`src/rtl/prco_mem_ctrl_if.sv`:
```
// Bus bundle between the core pipeline / local memory and prco_mem_ctrl.
// The controller uses the master view; the pipeline and lmem side use the slave view.
interface prco_mem_ctrl_if;
  logic        i_fetch_req;
  logic [15:0] i_pc;
  logic        i_data_req;
  logic        i_data_we;
  logic [15:0] i_data_addr;
  logic [15:0] i_data_wdata;
  logic        q_ready;
  logic [15:0] q_instr;
  logic        q_instr_valid;
  logic [15:0] q_rdata;
  logic        q_rdata_valid;
  logic        q_wr_done;
  logic        q_overflow;
  logic        q_err_timeout;
  logic        q_ce_fetch;
  logic        q_ce_alu;
  logic        q_mem_we;
  logic [15:0] q_mem_addr;
  logic [15:0] q_mem_dina;
  logic        i_ce_dec;
  logic        i_ce_reg;
  logic [15:0] i_mem_douta;

  modport master (
    input  i_fetch_req, i_pc, i_data_req, i_data_we, i_data_addr, i_data_wdata,
    input  i_ce_dec, i_ce_reg, i_mem_douta,
    output q_ready, q_instr, q_instr_valid, q_rdata, q_rdata_valid, q_wr_done,
    output q_overflow, q_err_timeout, q_ce_fetch, q_ce_alu, q_mem_we, q_mem_addr, q_mem_dina
  );

  modport slave (
    output i_fetch_req, i_pc, i_data_req, i_data_we, i_data_addr, i_data_wdata,
    output i_ce_dec, i_ce_reg, i_mem_douta,
    input  q_ready, q_instr, q_instr_valid, q_rdata, q_rdata_valid, q_wr_done,
    input  q_overflow, q_err_timeout, q_ce_fetch, q_ce_alu, q_mem_we, q_mem_addr, q_mem_dina
  );
endinterface

```
`src/rtl/prco_mem_ctrl.sv`:
```
// Local-memory initiator: one access in flight plus one buffered request, fetch and
// LW/SW arbitration (data first), response matching and a WAIT timeout.
module prco_mem_ctrl #(
  parameter int P_TIMEOUT = 7
) (
  input  logic            i_clk,
  input  logic            i_rst,
  prco_mem_ctrl_if.master bus
);
  localparam int CNT_W = $clog2(P_TIMEOUT + 1);

  typedef enum logic [1:0] {S_IDLE, S_ISSUE, S_WAIT} state_e;

  state_e             state_q, state_d;
  logic [CNT_W-1:0]   cnt_q, cnt_d;
  logic               pnd_full_q, pnd_full_d;
  logic               iss_fetch_q, iss_fetch_d, iss_we_q, iss_we_d;
  logic [15:0]        iss_addr_q, iss_addr_d, iss_wdata_q, iss_wdata_d;
  logic               pnd_fetch_q, pnd_fetch_d, pnd_we_q, pnd_we_d;
  logic [15:0]        pnd_addr_q, pnd_addr_d, pnd_wdata_q, pnd_wdata_d;
  logic               ready_q, ready_d, overflow_q, overflow_d, err_q, err_d;
  logic               ce_fetch_q, ce_fetch_d, ce_alu_q, ce_alu_d, mem_we_q, mem_we_d;
  logic [15:0]        mem_addr_q, mem_addr_d, mem_dina_q, mem_dina_d;
  logic [15:0]        instr_q, instr_d, rdata_q, rdata_d;
  logic               instr_vld_q, instr_vld_d, rdata_vld_q, rdata_vld_d, wr_done_q, wr_done_d;
  logic               any_req, match, done, take_new, buffer_new;

  always_comb begin
    state_d     = state_q;
    cnt_d       = cnt_q;
    pnd_full_d  = pnd_full_q;
    iss_fetch_d = iss_fetch_q;
    iss_we_d    = iss_we_q;
    iss_addr_d  = iss_addr_q;
    iss_wdata_d = iss_wdata_q;
    pnd_fetch_d = pnd_fetch_q;
    pnd_we_d    = pnd_we_q;
    pnd_addr_d  = pnd_addr_q;
    pnd_wdata_d = pnd_wdata_q;
    overflow_d  = overflow_q;
    err_d       = err_q;
    ce_fetch_d  = 1'b0;
    ce_alu_d    = 1'b0;
    mem_we_d    = 1'b0;
    mem_addr_d  = mem_addr_q;
    mem_dina_d  = mem_dina_q;
    instr_d     = instr_q;
    rdata_d     = rdata_q;
    instr_vld_d = 1'b0;
    rdata_vld_d = 1'b0;
    wr_done_d   = 1'b0;
    any_req     = bus.i_fetch_req | bus.i_data_req;
    match       = iss_fetch_q ? bus.i_ce_dec : bus.i_ce_reg;
    done        = 1'b0;
    take_new    = 1'b0;
    buffer_new  = 1'b0;

    case (state_q)
      S_IDLE: begin
        if (any_req) begin
          take_new = 1'b1;
          state_d  = S_ISSUE;
          // Data wins the issue slot; a simultaneous fetch goes to the pending slot.
          if (bus.i_data_req && bus.i_fetch_req) begin
            pnd_full_d  = 1'b1;
            pnd_fetch_d = 1'b1;
            pnd_we_d    = 1'b0;
            pnd_addr_d  = bus.i_pc;
          end
        end
      end
      S_ISSUE: begin
        // Strobes are registered here, so the lmem sees them in the following cycle.
        ce_fetch_d = iss_fetch_q;
        ce_alu_d   = ~iss_fetch_q;
        mem_we_d   = ~iss_fetch_q & iss_we_q;
        mem_addr_d = iss_addr_q;
        mem_dina_d = iss_wdata_q;
        cnt_d      = '0;
        state_d    = S_WAIT;
        buffer_new = 1'b1;
      end
      S_WAIT: begin
        done  = match || (cnt_q == CNT_W'(P_TIMEOUT - 1));
        cnt_d = cnt_q + CNT_W'(1);
        if (match) begin
          if (iss_fetch_q) begin
            instr_d     = bus.i_mem_douta;
            instr_vld_d = 1'b1;
          end else if (iss_we_q) begin
            wr_done_d   = 1'b1;
          end else begin
            rdata_d     = bus.i_mem_douta;
            rdata_vld_d = 1'b1;
          end
        end else if (done) begin
          err_d = 1'b1;
        end
        if (!done) begin
          buffer_new = 1'b1;
        end else if (pnd_full_q) begin
          // The slot frees on this edge but cannot be refilled until the next one.
          iss_fetch_d = pnd_fetch_q;
          iss_we_d    = pnd_we_q;
          iss_addr_d  = pnd_addr_q;
          iss_wdata_d = pnd_wdata_q;
          pnd_full_d  = 1'b0;
          state_d     = S_ISSUE;
          if (any_req) overflow_d = 1'b1;
        end else if (any_req) begin
          take_new = 1'b1;
          state_d  = S_ISSUE;
          if (bus.i_data_req && bus.i_fetch_req) overflow_d = 1'b1;
        end else begin
          state_d = S_IDLE;
        end
      end
      default: state_d = S_IDLE;
    endcase

    if (take_new) begin
      if (bus.i_data_req) begin
        iss_fetch_d = 1'b0;
        iss_we_d    = bus.i_data_we;
        iss_addr_d  = bus.i_data_addr;
        iss_wdata_d = bus.i_data_wdata;
      end else begin
        iss_fetch_d = 1'b1;
        iss_we_d    = 1'b0;
        iss_addr_d  = bus.i_pc;
      end
    end

    if (buffer_new && any_req) begin
      if (pnd_full_q) begin
        overflow_d = 1'b1;
      end else begin
        pnd_full_d = 1'b1;
        if (bus.i_data_req) begin
          pnd_fetch_d = 1'b0;
          pnd_we_d    = bus.i_data_we;
          pnd_addr_d  = bus.i_data_addr;
          pnd_wdata_d = bus.i_data_wdata;
          if (bus.i_fetch_req) overflow_d = 1'b1;
        end else begin
          pnd_fetch_d = 1'b1;
          pnd_we_d    = 1'b0;
          pnd_addr_d  = bus.i_pc;
        end
      end
    end

    ready_d = ~pnd_full_d;
  end

  always_ff @(posedge i_clk) begin
    if (i_rst) begin
      state_q     <= S_IDLE;
      cnt_q       <= '0;
      pnd_full_q  <= 1'b0;
      ready_q     <= 1'b1;
      overflow_q  <= 1'b0;
      err_q       <= 1'b0;
      ce_fetch_q  <= 1'b0;
      ce_alu_q    <= 1'b0;
      mem_we_q    <= 1'b0;
      mem_addr_q  <= '0;
      mem_dina_q  <= '0;
      instr_q     <= '0;
      rdata_q     <= '0;
      instr_vld_q <= 1'b0;
      rdata_vld_q <= 1'b0;
      wr_done_q   <= 1'b0;
    end else begin
      state_q     <= state_d;
      cnt_q       <= cnt_d;
      pnd_full_q  <= pnd_full_d;
      ready_q     <= ready_d;
      overflow_q  <= overflow_d;
      err_q       <= err_d;
      ce_fetch_q  <= ce_fetch_d;
      ce_alu_q    <= ce_alu_d;
      mem_we_q    <= mem_we_d;
      mem_addr_q  <= mem_addr_d;
      mem_dina_q  <= mem_dina_d;
      instr_q     <= instr_d;
      rdata_q     <= rdata_d;
      instr_vld_q <= instr_vld_d;
      rdata_vld_q <= rdata_vld_d;
      wr_done_q   <= wr_done_d;
    end
  end

  // Request payload is only consumed under valid control state, so it needs no reset.
  always_ff @(posedge i_clk) begin
    iss_fetch_q <= iss_fetch_d;
    iss_we_q    <= iss_we_d;
    iss_addr_q  <= iss_addr_d;
    iss_wdata_q <= iss_wdata_d;
    pnd_fetch_q <= pnd_fetch_d;
    pnd_we_q    <= pnd_we_d;
    pnd_addr_q  <= pnd_addr_d;
    pnd_wdata_q <= pnd_wdata_d;
  end

  assign bus.q_ready       = ready_q;
  assign bus.q_instr       = instr_q;
  assign bus.q_instr_valid = instr_vld_q;
  assign bus.q_rdata       = rdata_q;
  assign bus.q_rdata_valid = rdata_vld_q;
  assign bus.q_wr_done     = wr_done_q;
  assign bus.q_overflow    = overflow_q;
  assign bus.q_err_timeout = err_q;
  assign bus.q_ce_fetch    = ce_fetch_q;
  assign bus.q_ce_alu      = ce_alu_q;
  assign bus.q_mem_we      = mem_we_q;
  assign bus.q_mem_addr    = mem_addr_q;
  assign bus.q_mem_dina    = mem_dina_q;
endmodule
```
`src/flat_wrapper.sv`:
```
// flat-port wrapper written by rule: the top's interface ports become plain ports
module prco_mem_ctrl_flat 
#(
  parameter int P_TIMEOUT = 7
)
  (i_clk, i_rst, bus_i_fetch_req, bus_i_pc, bus_i_data_req, bus_i_data_we, bus_i_data_addr, bus_i_data_wdata, bus_i_ce_dec, bus_i_ce_reg, bus_i_mem_douta, bus_q_ready, bus_q_instr, bus_q_instr_valid, bus_q_rdata, bus_q_rdata_valid, bus_q_wr_done, bus_q_overflow, bus_q_err_timeout, bus_q_ce_fetch, bus_q_ce_alu, bus_q_mem_we, bus_q_mem_addr, bus_q_mem_dina);
  prco_mem_ctrl_if bus_i ();
  input  logic i_clk;
  input  logic i_rst;
  input wire logic [$bits(bus_i.i_fetch_req)-1:0] bus_i_fetch_req;
  input wire logic [$bits(bus_i.i_pc)-1:0] bus_i_pc;
  input wire logic [$bits(bus_i.i_data_req)-1:0] bus_i_data_req;
  input wire logic [$bits(bus_i.i_data_we)-1:0] bus_i_data_we;
  input wire logic [$bits(bus_i.i_data_addr)-1:0] bus_i_data_addr;
  input wire logic [$bits(bus_i.i_data_wdata)-1:0] bus_i_data_wdata;
  input wire logic [$bits(bus_i.i_ce_dec)-1:0] bus_i_ce_dec;
  input wire logic [$bits(bus_i.i_ce_reg)-1:0] bus_i_ce_reg;
  input wire logic [$bits(bus_i.i_mem_douta)-1:0] bus_i_mem_douta;
  output wire logic [$bits(bus_i.q_ready)-1:0] bus_q_ready;
  output wire logic [$bits(bus_i.q_instr)-1:0] bus_q_instr;
  output wire logic [$bits(bus_i.q_instr_valid)-1:0] bus_q_instr_valid;
  output wire logic [$bits(bus_i.q_rdata)-1:0] bus_q_rdata;
  output wire logic [$bits(bus_i.q_rdata_valid)-1:0] bus_q_rdata_valid;
  output wire logic [$bits(bus_i.q_wr_done)-1:0] bus_q_wr_done;
  output wire logic [$bits(bus_i.q_overflow)-1:0] bus_q_overflow;
  output wire logic [$bits(bus_i.q_err_timeout)-1:0] bus_q_err_timeout;
  output wire logic [$bits(bus_i.q_ce_fetch)-1:0] bus_q_ce_fetch;
  output wire logic [$bits(bus_i.q_ce_alu)-1:0] bus_q_ce_alu;
  output wire logic [$bits(bus_i.q_mem_we)-1:0] bus_q_mem_we;
  output wire logic [$bits(bus_i.q_mem_addr)-1:0] bus_q_mem_addr;
  output wire logic [$bits(bus_i.q_mem_dina)-1:0] bus_q_mem_dina;
  assign bus_i.i_fetch_req = bus_i_fetch_req;
  assign bus_i.i_pc = bus_i_pc;
  assign bus_i.i_data_req = bus_i_data_req;
  assign bus_i.i_data_we = bus_i_data_we;
  assign bus_i.i_data_addr = bus_i_data_addr;
  assign bus_i.i_data_wdata = bus_i_data_wdata;
  assign bus_i.i_ce_dec = bus_i_ce_dec;
  assign bus_i.i_ce_reg = bus_i_ce_reg;
  assign bus_i.i_mem_douta = bus_i_mem_douta;
  assign bus_q_ready = bus_i.q_ready;
  assign bus_q_instr = bus_i.q_instr;
  assign bus_q_instr_valid = bus_i.q_instr_valid;
  assign bus_q_rdata = bus_i.q_rdata;
  assign bus_q_rdata_valid = bus_i.q_rdata_valid;
  assign bus_q_wr_done = bus_i.q_wr_done;
  assign bus_q_overflow = bus_i.q_overflow;
  assign bus_q_err_timeout = bus_i.q_err_timeout;
  assign bus_q_ce_fetch = bus_i.q_ce_fetch;
  assign bus_q_ce_alu = bus_i.q_ce_alu;
  assign bus_q_mem_we = bus_i.q_mem_we;
  assign bus_q_mem_addr = bus_i.q_mem_addr;
  assign bus_q_mem_dina = bus_i.q_mem_dina;
  prco_mem_ctrl #(.P_TIMEOUT(P_TIMEOUT)) u_core (.i_clk(i_clk), .i_rst(i_rst), .bus(bus_i));
endmodule
```
`config.mk`:
```
export PLATFORM = ihp-sg13g2
export DESIGN_NAME = prco_mem_ctrl_flat
export DESIGN_NICKNAME = d
export VERILOG_FILES = /design/src/rtl/prco_mem_ctrl_if.sv /design/src/rtl/prco_mem_ctrl.sv /design/src/flat_wrapper.sv
export SDC_FILE = /design/constraint.sdc
export NUM_CORES = 1
export LEC_CHECK = 0
export ABC_CLOCK_PERIOD_IN_PS = 1200
export BUFFER_PORTS_ARGS = -buffer_cell sg13g2_buf_2
export CAP_MARGIN = 20
export CORE_UTILIZATION = 49
export CTS_CLUSTER_SIZE = 5
export DETAILED_ROUTE_END_ITERATION = 10
export PLACE_DENSITY = 0.77
export SLEW_MARGIN = 20
export SYNTH_ARGS = -nofsm -noshare
export SYNTH_HDL_FRONTEND = slang
export SYNTH_SLANG_ARGS = --single-unit
```
`constraint.sdc`:
```
create_clock -name i_clk -period 1.2 [get_ports i_clk]
set_input_delay 0.3 -clock i_clk [delete_from_list [all_inputs] [get_ports i_clk]]
set_output_delay 0.3 -clock i_clk [all_outputs]
set_load 0.01 [all_outputs]
```
==> results of run 1 <==
==> cells by family (layout without fill, tap and decap cells) <==
family / count (synthesis) / in the layout / share of synthesized area (%)
compound gates: 137 / 137 / 12.00
mux: 51 / 51 / 7.892
simple gates: 183 / 183 / 12.15
buf+inv: 93 / 356 / 6.360
other cells: 1 / 147 / 0.06190
xor+xnor: 1 / 1 / 0.1238
flops: 147 / 147 / 61.42
==> report_power, final <==
group / total [mW] / switching, mW / internal, mW
Sequential: 8.02 / 0.298 / 7.72
Combinational: 1.46 / 0.690 / 0.774
Clock: 5.70 / 1.72 / 3.98
==> flip-flops by register name, summed over array words and instances, names as in the netlist, 16 cells and up <==
| signal | flops |
|---|---|
| u_core.bus.q_instr | 16 |
| u_core.bus.q_mem_dina | 16 |
| u_core.bus.q_rdata | 16 |
| u_core.iss_wdata_q | 16 |
| u_core.pnd_addr_q | 16 |
| u_core.pnd_wdata_q | 16 |
| u_core.bus.q_mem_addr | 16 |
| u_core.iss_addr_q | 16 |
==> per-stage QoR <==
step | total power [mW] | hold WS (ns) | setup slack [ns] | std cells | cell area [um2]
2_1_floorplan | 8.813 | 0.2606 | 0.009961 | 759 | 12790
3_3_place_gp | 9.374 | 0.2677 | -0.2558 | 946 | 14630
5_1_grt | 15.70 | 0.08796 | -0.06163 | 1022 | 16440
4_1_cts | 15.17 | 0.08126 | -0.006634 | 1010 | 16240
3_5_place_dp | 9.427 | 0.2678 | -0.2594 | 946 | 14630
6_report | 15.18 | 0.1067 | 0.007956 | 1022 | 16440
==> synth_stat cells, drive strengths merged <==
library cell	n
a21o	3
a21oi	45
a221oi	3
a22oi	74
and2	2
and3	1
and4	1
buf	46
dfrbpq	147
inv	47
mux2	51
nand2	135
nand2b	8
nand3	3
nand3b	3
nand4	1
nor2	17
nor2b	5
nor3	5
o21ai	12
or2	2
tiehi	1
xnor2	1
==> what timing repair did <==
item / CTS / global route
pin swaps: 3 / 49
setup buffers: 2 / 14
setup endpoints to repair: 41 / 91
resized for setup: 6 / 23
==> path summary, 6_finish.rpt <==
path                            startpoint                              to  depth (start not counted)
max           u_core.iss_fetch_q$_DFFE_PP_       u_core.iss_we_q$_DFFE_PP_                          8
min                                  i_rst  u_core.state_q[0]$_SDFFE_PP0P_                          2
max reg2reg   u_core.iss_fetch_q$_DFFE_PP_       u_core.iss_we_q$_DFFE_PP_                          8
min reg2reg  u_core.pnd_addr_q[12]$_DFF_P_   u_core.pnd_addr_q[12]$_DFF_P_                          2
==> worst max-delay path, cell delays in order, from the launching register on <==
cell and delay, ns:
dfrbpq_2 0.20, mux2_1 0.19, nand2b_1 0.10, buf_2 0.09
o21ai_1 0.14, buf_2 0.14, buf_8 0.09, a21oi_2 0.03
a22oi_1 0.08
==> per-layer routing <==
layer   vias up  wire length (um)  track usage (%)
Metal5        -                 0                0
Metal3       65             10390            14.10
Metal1     2862                 -                -
Metal4        0               411                0
Metal2     2364             13440            22.73
==> layout make-up <==
class,instances,area (um2)
Sequential cell,147,7209
Clock inverter,13,70.76
Fill cell,1040,6853
Inverter,47,255.8
Timing Repair Buffer,247,2522
Tie cell,147,1067
Multi-Input combinational cell,372,3816
Clock buffer,49,1504
==> reports/metrics.yaml, run 1 <==
cells_and_area:
  areaGrowthSynthToFinish_pct: 40.21
  drive_gt1_share_pct: 25.54
  mostFrequentLayoutCell: "buf_2"
  layout_common_cells: "buf_2, tiehi, dfrbpq_1"
  fin_util_pct: 70.58
  diodes: 0
  final_nets: 1082
pwr:
  cellLeakagePower_nw: 559.6
  p_per_area_nw_per_um2: 923.3
  ir_worst_vdd_mv: 14.56
sta:
  clock_skew_ns: 0.007356
  period_minus_slack_ns: 1.192
  fmax_mhz: 838.9
  finalMaxSlewViolations: 0
  setup_violations: 0
  period_share_pct: 99.34
  tns_ns: 0
  hold_viol: 0
  slew_headroom_pct: 90.26
  drv_fanout: 1
  tightest_slew_ns: 0.2442
  rsz0062_at_grt: "true"
placed_design:
  io_buffers: 143
  place.gp.congestion: 0.5413
  hpwl_um: 18410
clocking:
  clock_latency_ns: 0.37
  cts_buffers: 49
  path_clk_slew_ns: 0.03
  cts_tree: "built"
  cts.sinks: 147
  root_buffer: "buf_8"
  ctsHoldBuffers: 0
  clockBufferDepth: 3
  h-tree-depth: 5
route:
  drt_iter0_markers: 246
  avgRoutedWirePerCell_um: 23.72
  vias: 5291
  drtPass1Iterations: 4
  drtAntennaViolNets: 0
  routed_wl_um: 24240
  vias_per_cell: 5.177
  drc: 0
floorplan:
  coreArea_um2: 23300
  nWellTaps: 0
  fp.dieW_um: 189.7
  row_count: 40
  die_y_um: 189.7
  die_area_um2: 35990
  io_pins: 144
  initial_core_util_pct: 50.34
critical_path:
  critPathRequiredTime_ns: 1.43
  critPathArrivalTime_ns: 1.42
  r2r_slack_ns: 0.008
  path_class: "reg2reg"
  end_kind: "flip-flop"
  worstSetupStartpointType: "flip-flop"
  cp_max_fo: 8
synthesis:
  synth.cell_area_um2: 11730
  ys_seq_elements: 147
  ys_top_cells_by_area: "dfrbpq_1, nand2_1, mux2_1, a22oi_1, a21oi_1"
  syn_area_per_cell_um2: 19.13
  synth_cell_types: 30
  ys_seq_area_share_pct: 61.42
  synth_cells: 613
  synth.largest_area_cell: "dfrbpq_1"
  yosys_warnings: 1
  netlist.area_leader.share_pct: 61.42
status:
  failed_checks: "fanout limit"
  status: "finished with violations"
global_routing:
  antenna_found_initial: 0
  grt_usage_pct: 8.976
  grt_pass1_wl_um: 37020
  grt_max_degree: 17
  overflow: 0
  first_global_vias: 5621
flow_run:
  drv_cap: 0
hold_path:
  hp-class: "in2reg"
(Power assumes the default switching activity.)
==> inputs of run 2 (changes only) <==
Settings changed: CORE_ASPECT_RATIO from default to 0.5, MAX_ROUTING_LAYER from default to Metal4, REMOVE_ABC_BUFFERS from default to 1.
==> run 2 against run 1 <==
Compared with the run above:
- clock power barely moved
- critical path depth did not move
- combinational power increased by 3%
- design area rose by 0.41%
- worst hold slack improved by 0.0050 ns
- clock skew down 0.0014 ns
- the flow finishes with violations (fanout limit, setup timing)
==> reports/metrics.yaml, run 2 (synthesis gave the netlist of run 1 again) <==
status:
  status: "finished with violations"
  failed_checks: "fanout limit, setup timing"
sta:
  drv_fanout: 1  # unchanged
  clock_skew_ns: 0.005918  # -0.001438 ns
  hold_viol: 0  # unchanged
  setup_violations: 34  # +34
  slew_headroom_pct: 87.69  # -2.6 points
  fin_hold_ws_ns: 0.1117  # +0.005019 ns
  finalMaxSlewViolations: 0  # unchanged
  fmax_mhz: 763.6  # -9.0%
  final.setup.worst_slack_ns: -0.1096  # -0.1175 ns
  tightest_slew_ns: 0.3087  # +0.06449 ns
  period_minus_slack_ns: 1.310  # +0.1175 ns
  period_share_pct: 109.1  # +9.8 points
  rsz0062_at_grt: "true"
placed_design:
  dp_cells: 947  # +0.11%
  place.gp.congestion: 0.6414  # +18%
  place_area_um2: 14570  # -0.40%
  hpwl_um: 18850  # +2.4%
  io_buffers: 143  # unchanged
critical_path:
  r2r_start: "u_core.iss_fetch_q$_DFFE_PP_"
  end_kind: "flip-flop"
  cp_max_fo: 7  # -1
  ff2ff_path_depth: 8  # unchanged
  critPathRequiredTime_ns: 1.42  # about the same
  path_class: "reg2reg"
  r2r-end: "u_core.iss_fetch_q$_DFFE_PP_"
  critPathArrivalTime_ns: 1.53  # +0.11 ns
  r2r_slack_ns: -0.11  # -0.12 ns
  worstSetupStartpointType: "flip-flop"
global_routing:
  grt_pass1_wl_um: 39560  # +6.8%
  first_global_vias: 5766  # +2.6%
  grt_usage_pct: 12.62  # +3.6 points
  antenna_found_initial: 0  # unchanged
  grt_max_degree: 17  # unchanged
  overflow: 0  # unchanged
floorplan:
  die_y_um: 144.4  # -24%
  io_pins: 144  # unchanged
  die_area_um2: 36650  # +1.8%
  row_count: 28  # -30%
  fp.dieW_um: 253.8  # +34%
  initial_core_util_pct: 50.74  # +0.40 points
  nWellTaps: 0  # unchanged
  coreArea_um2: 23120  # -0.78%
pwr:
  cellLeakagePower_nw: 548.0  # -2.1%
  p_per_area_nw_per_um2: 920.9  # -0.26%
  ir_worst_vdd_mv: 14.03  # -3.6%
  p_total_mw: 15.21  # +0.15%
route:
  vias: 5527  # +4.5%
  drc: 0  # unchanged
  drt_iter0_markers: 342  # +39%
  vias_per_cell: 5.371  # +3.7%
  routed_wl_um: 25520  # +5.3%
  drtAntennaViolNets: 0  # unchanged
  avgRoutedWirePerCell_um: 24.80  # +4.6%
  drtPass1Iterations: 5  # +1
hold_path:
  hold_depth: 3  # +1
  hold_path_end: "u_core.bus.q_instr[0]$_SDFFE_PP0P_"
  min_from: "bus_i_mem_douta[0]"
  hp-class: "in2reg"
clocking:
  clockBufferDepth: 3  # unchanged
  ctsHoldBuffers: 0  # unchanged
  path_clk_slew_ns: 0.02  # about the same
  root_buffer: "buf_8"
  cts_tree: "built"
  clock_latency_ns: 0.37  # about the same
  h-tree-depth: 5  # unchanged
  cts.sinks: 147  # unchanged
  cts_buffers: 49  # unchanged
cells_and_area:
  areaGrowthSynthToFinish_pct: 40.78
  mostFrequentLayoutCell: "buf_2"
  diodes: 0  # unchanged
  multi_input_area_um2: 3828  # +0.33%
  nFillCells: 1002  # -3.7%
  finalNonFillerCells: 1029  # +0.68%
  finalInstanceArea_um2: 16510  # +0.41%
  layout_common_cells: "buf_2, tiehi, dfrbpq_1"
  regArea_um2: 7203  # about the same
  final_nets: 1089  # +0.65%
  drive_gt1_share_pct: 26.43  # +0.90 points
flow_run:
  drv_cap: 0  # unchanged
-- run 2: layout make-up --
class	count	share of cell area, %
tie cells	147	6.462
multi-input cells	372	23.19
repair buffers	254	15.64
clock buffers	49	9.110
inverters	47	1.549
clock inverters	13	0.4286
flip-flops and latches	147	43.63
-- run 2: timing repair --
item,CTS,global route
setup buffers,3,18
pin swaps,6,24
endpoints found under the setup margin,60,96
gates resized for setup,16,25
-- run 2: layer usage --
layer / up-vias / GRT usage (%) / wire [um]
Metal1: 2874 / - / -
Metal2: 2469 / 23.94 / 14260
Metal3: 184 / 13.30 / 10150
Metal4: 0 / 0.4155 / 1116
Metal5: - / - / 0
-- run 2: worst max-delay path by stage --
stage	from	endpoint	slack [ns]	cells past startpoint
6_report	u_core.iss_fetch_q$_DFFE_PP_	u_core.iss_fetch_q$_DFFE_PP_	-0.11	8
3_5_place_dp	bus_i_ce_reg	u_core.iss_addr_q[7]$_DFFE_PP_	-0.39	7
2_1_floorplan	bus_i_ce_reg	u_core.iss_wdata_q[10]$_DFF_P_	-0.52	5
5_1_grt	u_core.iss_fetch_q$_DFFE_PP_	u_core.iss_fetch_q$_DFFE_PP_	-0.16	8
3_3_place_gp	bus_i_ce_reg	u_core.iss_addr_q[9]$_DFFE_PP_	-0.34	7
4_1_cts	u_core.iss_fetch_q$_DFFE_PP_	u_core.iss_wdata_q[2]$_DFF_P_	-0.06	7
-- run 2: power by group --
group | total [mW] | internal, mW | switching (mW)
Clock | 5.70 | 3.98 | 1.72
Sequential | 8.01 | 7.72 | 0.295
Combinational | 1.50 | 0.766 | 0.729
Total | 15.2 | 12.5 | 2.74
-- run 2: worst max-delay path, cell delays in order (launching register included) --
cell      delay, ns
dfrbpq_2       0.19
mux2_1         0.17
a221oi_1       0.22
buf_1          0.14
nor3_2         0.07
buf_2          0.10
buf_8          0.08
buf_1          0.08
o21ai_1        0.11
-- run 2: stage by stage --
stage / setup slack, ns / utilization, % / TNS [ns]
3_3_place_gp: -0.3358 / 63.03 / -10.27
4_1_cts: -0.05635 / 70.27 / -0.9255
3_5_place_dp: -0.3862 / 63.03 / -12.01
5_1_grt: -0.1626 / 71.43 / -6.043
2_1_floorplan: -0.5199 / - / -35.24
6_report: -0.1096 / 71.43 / -1.535
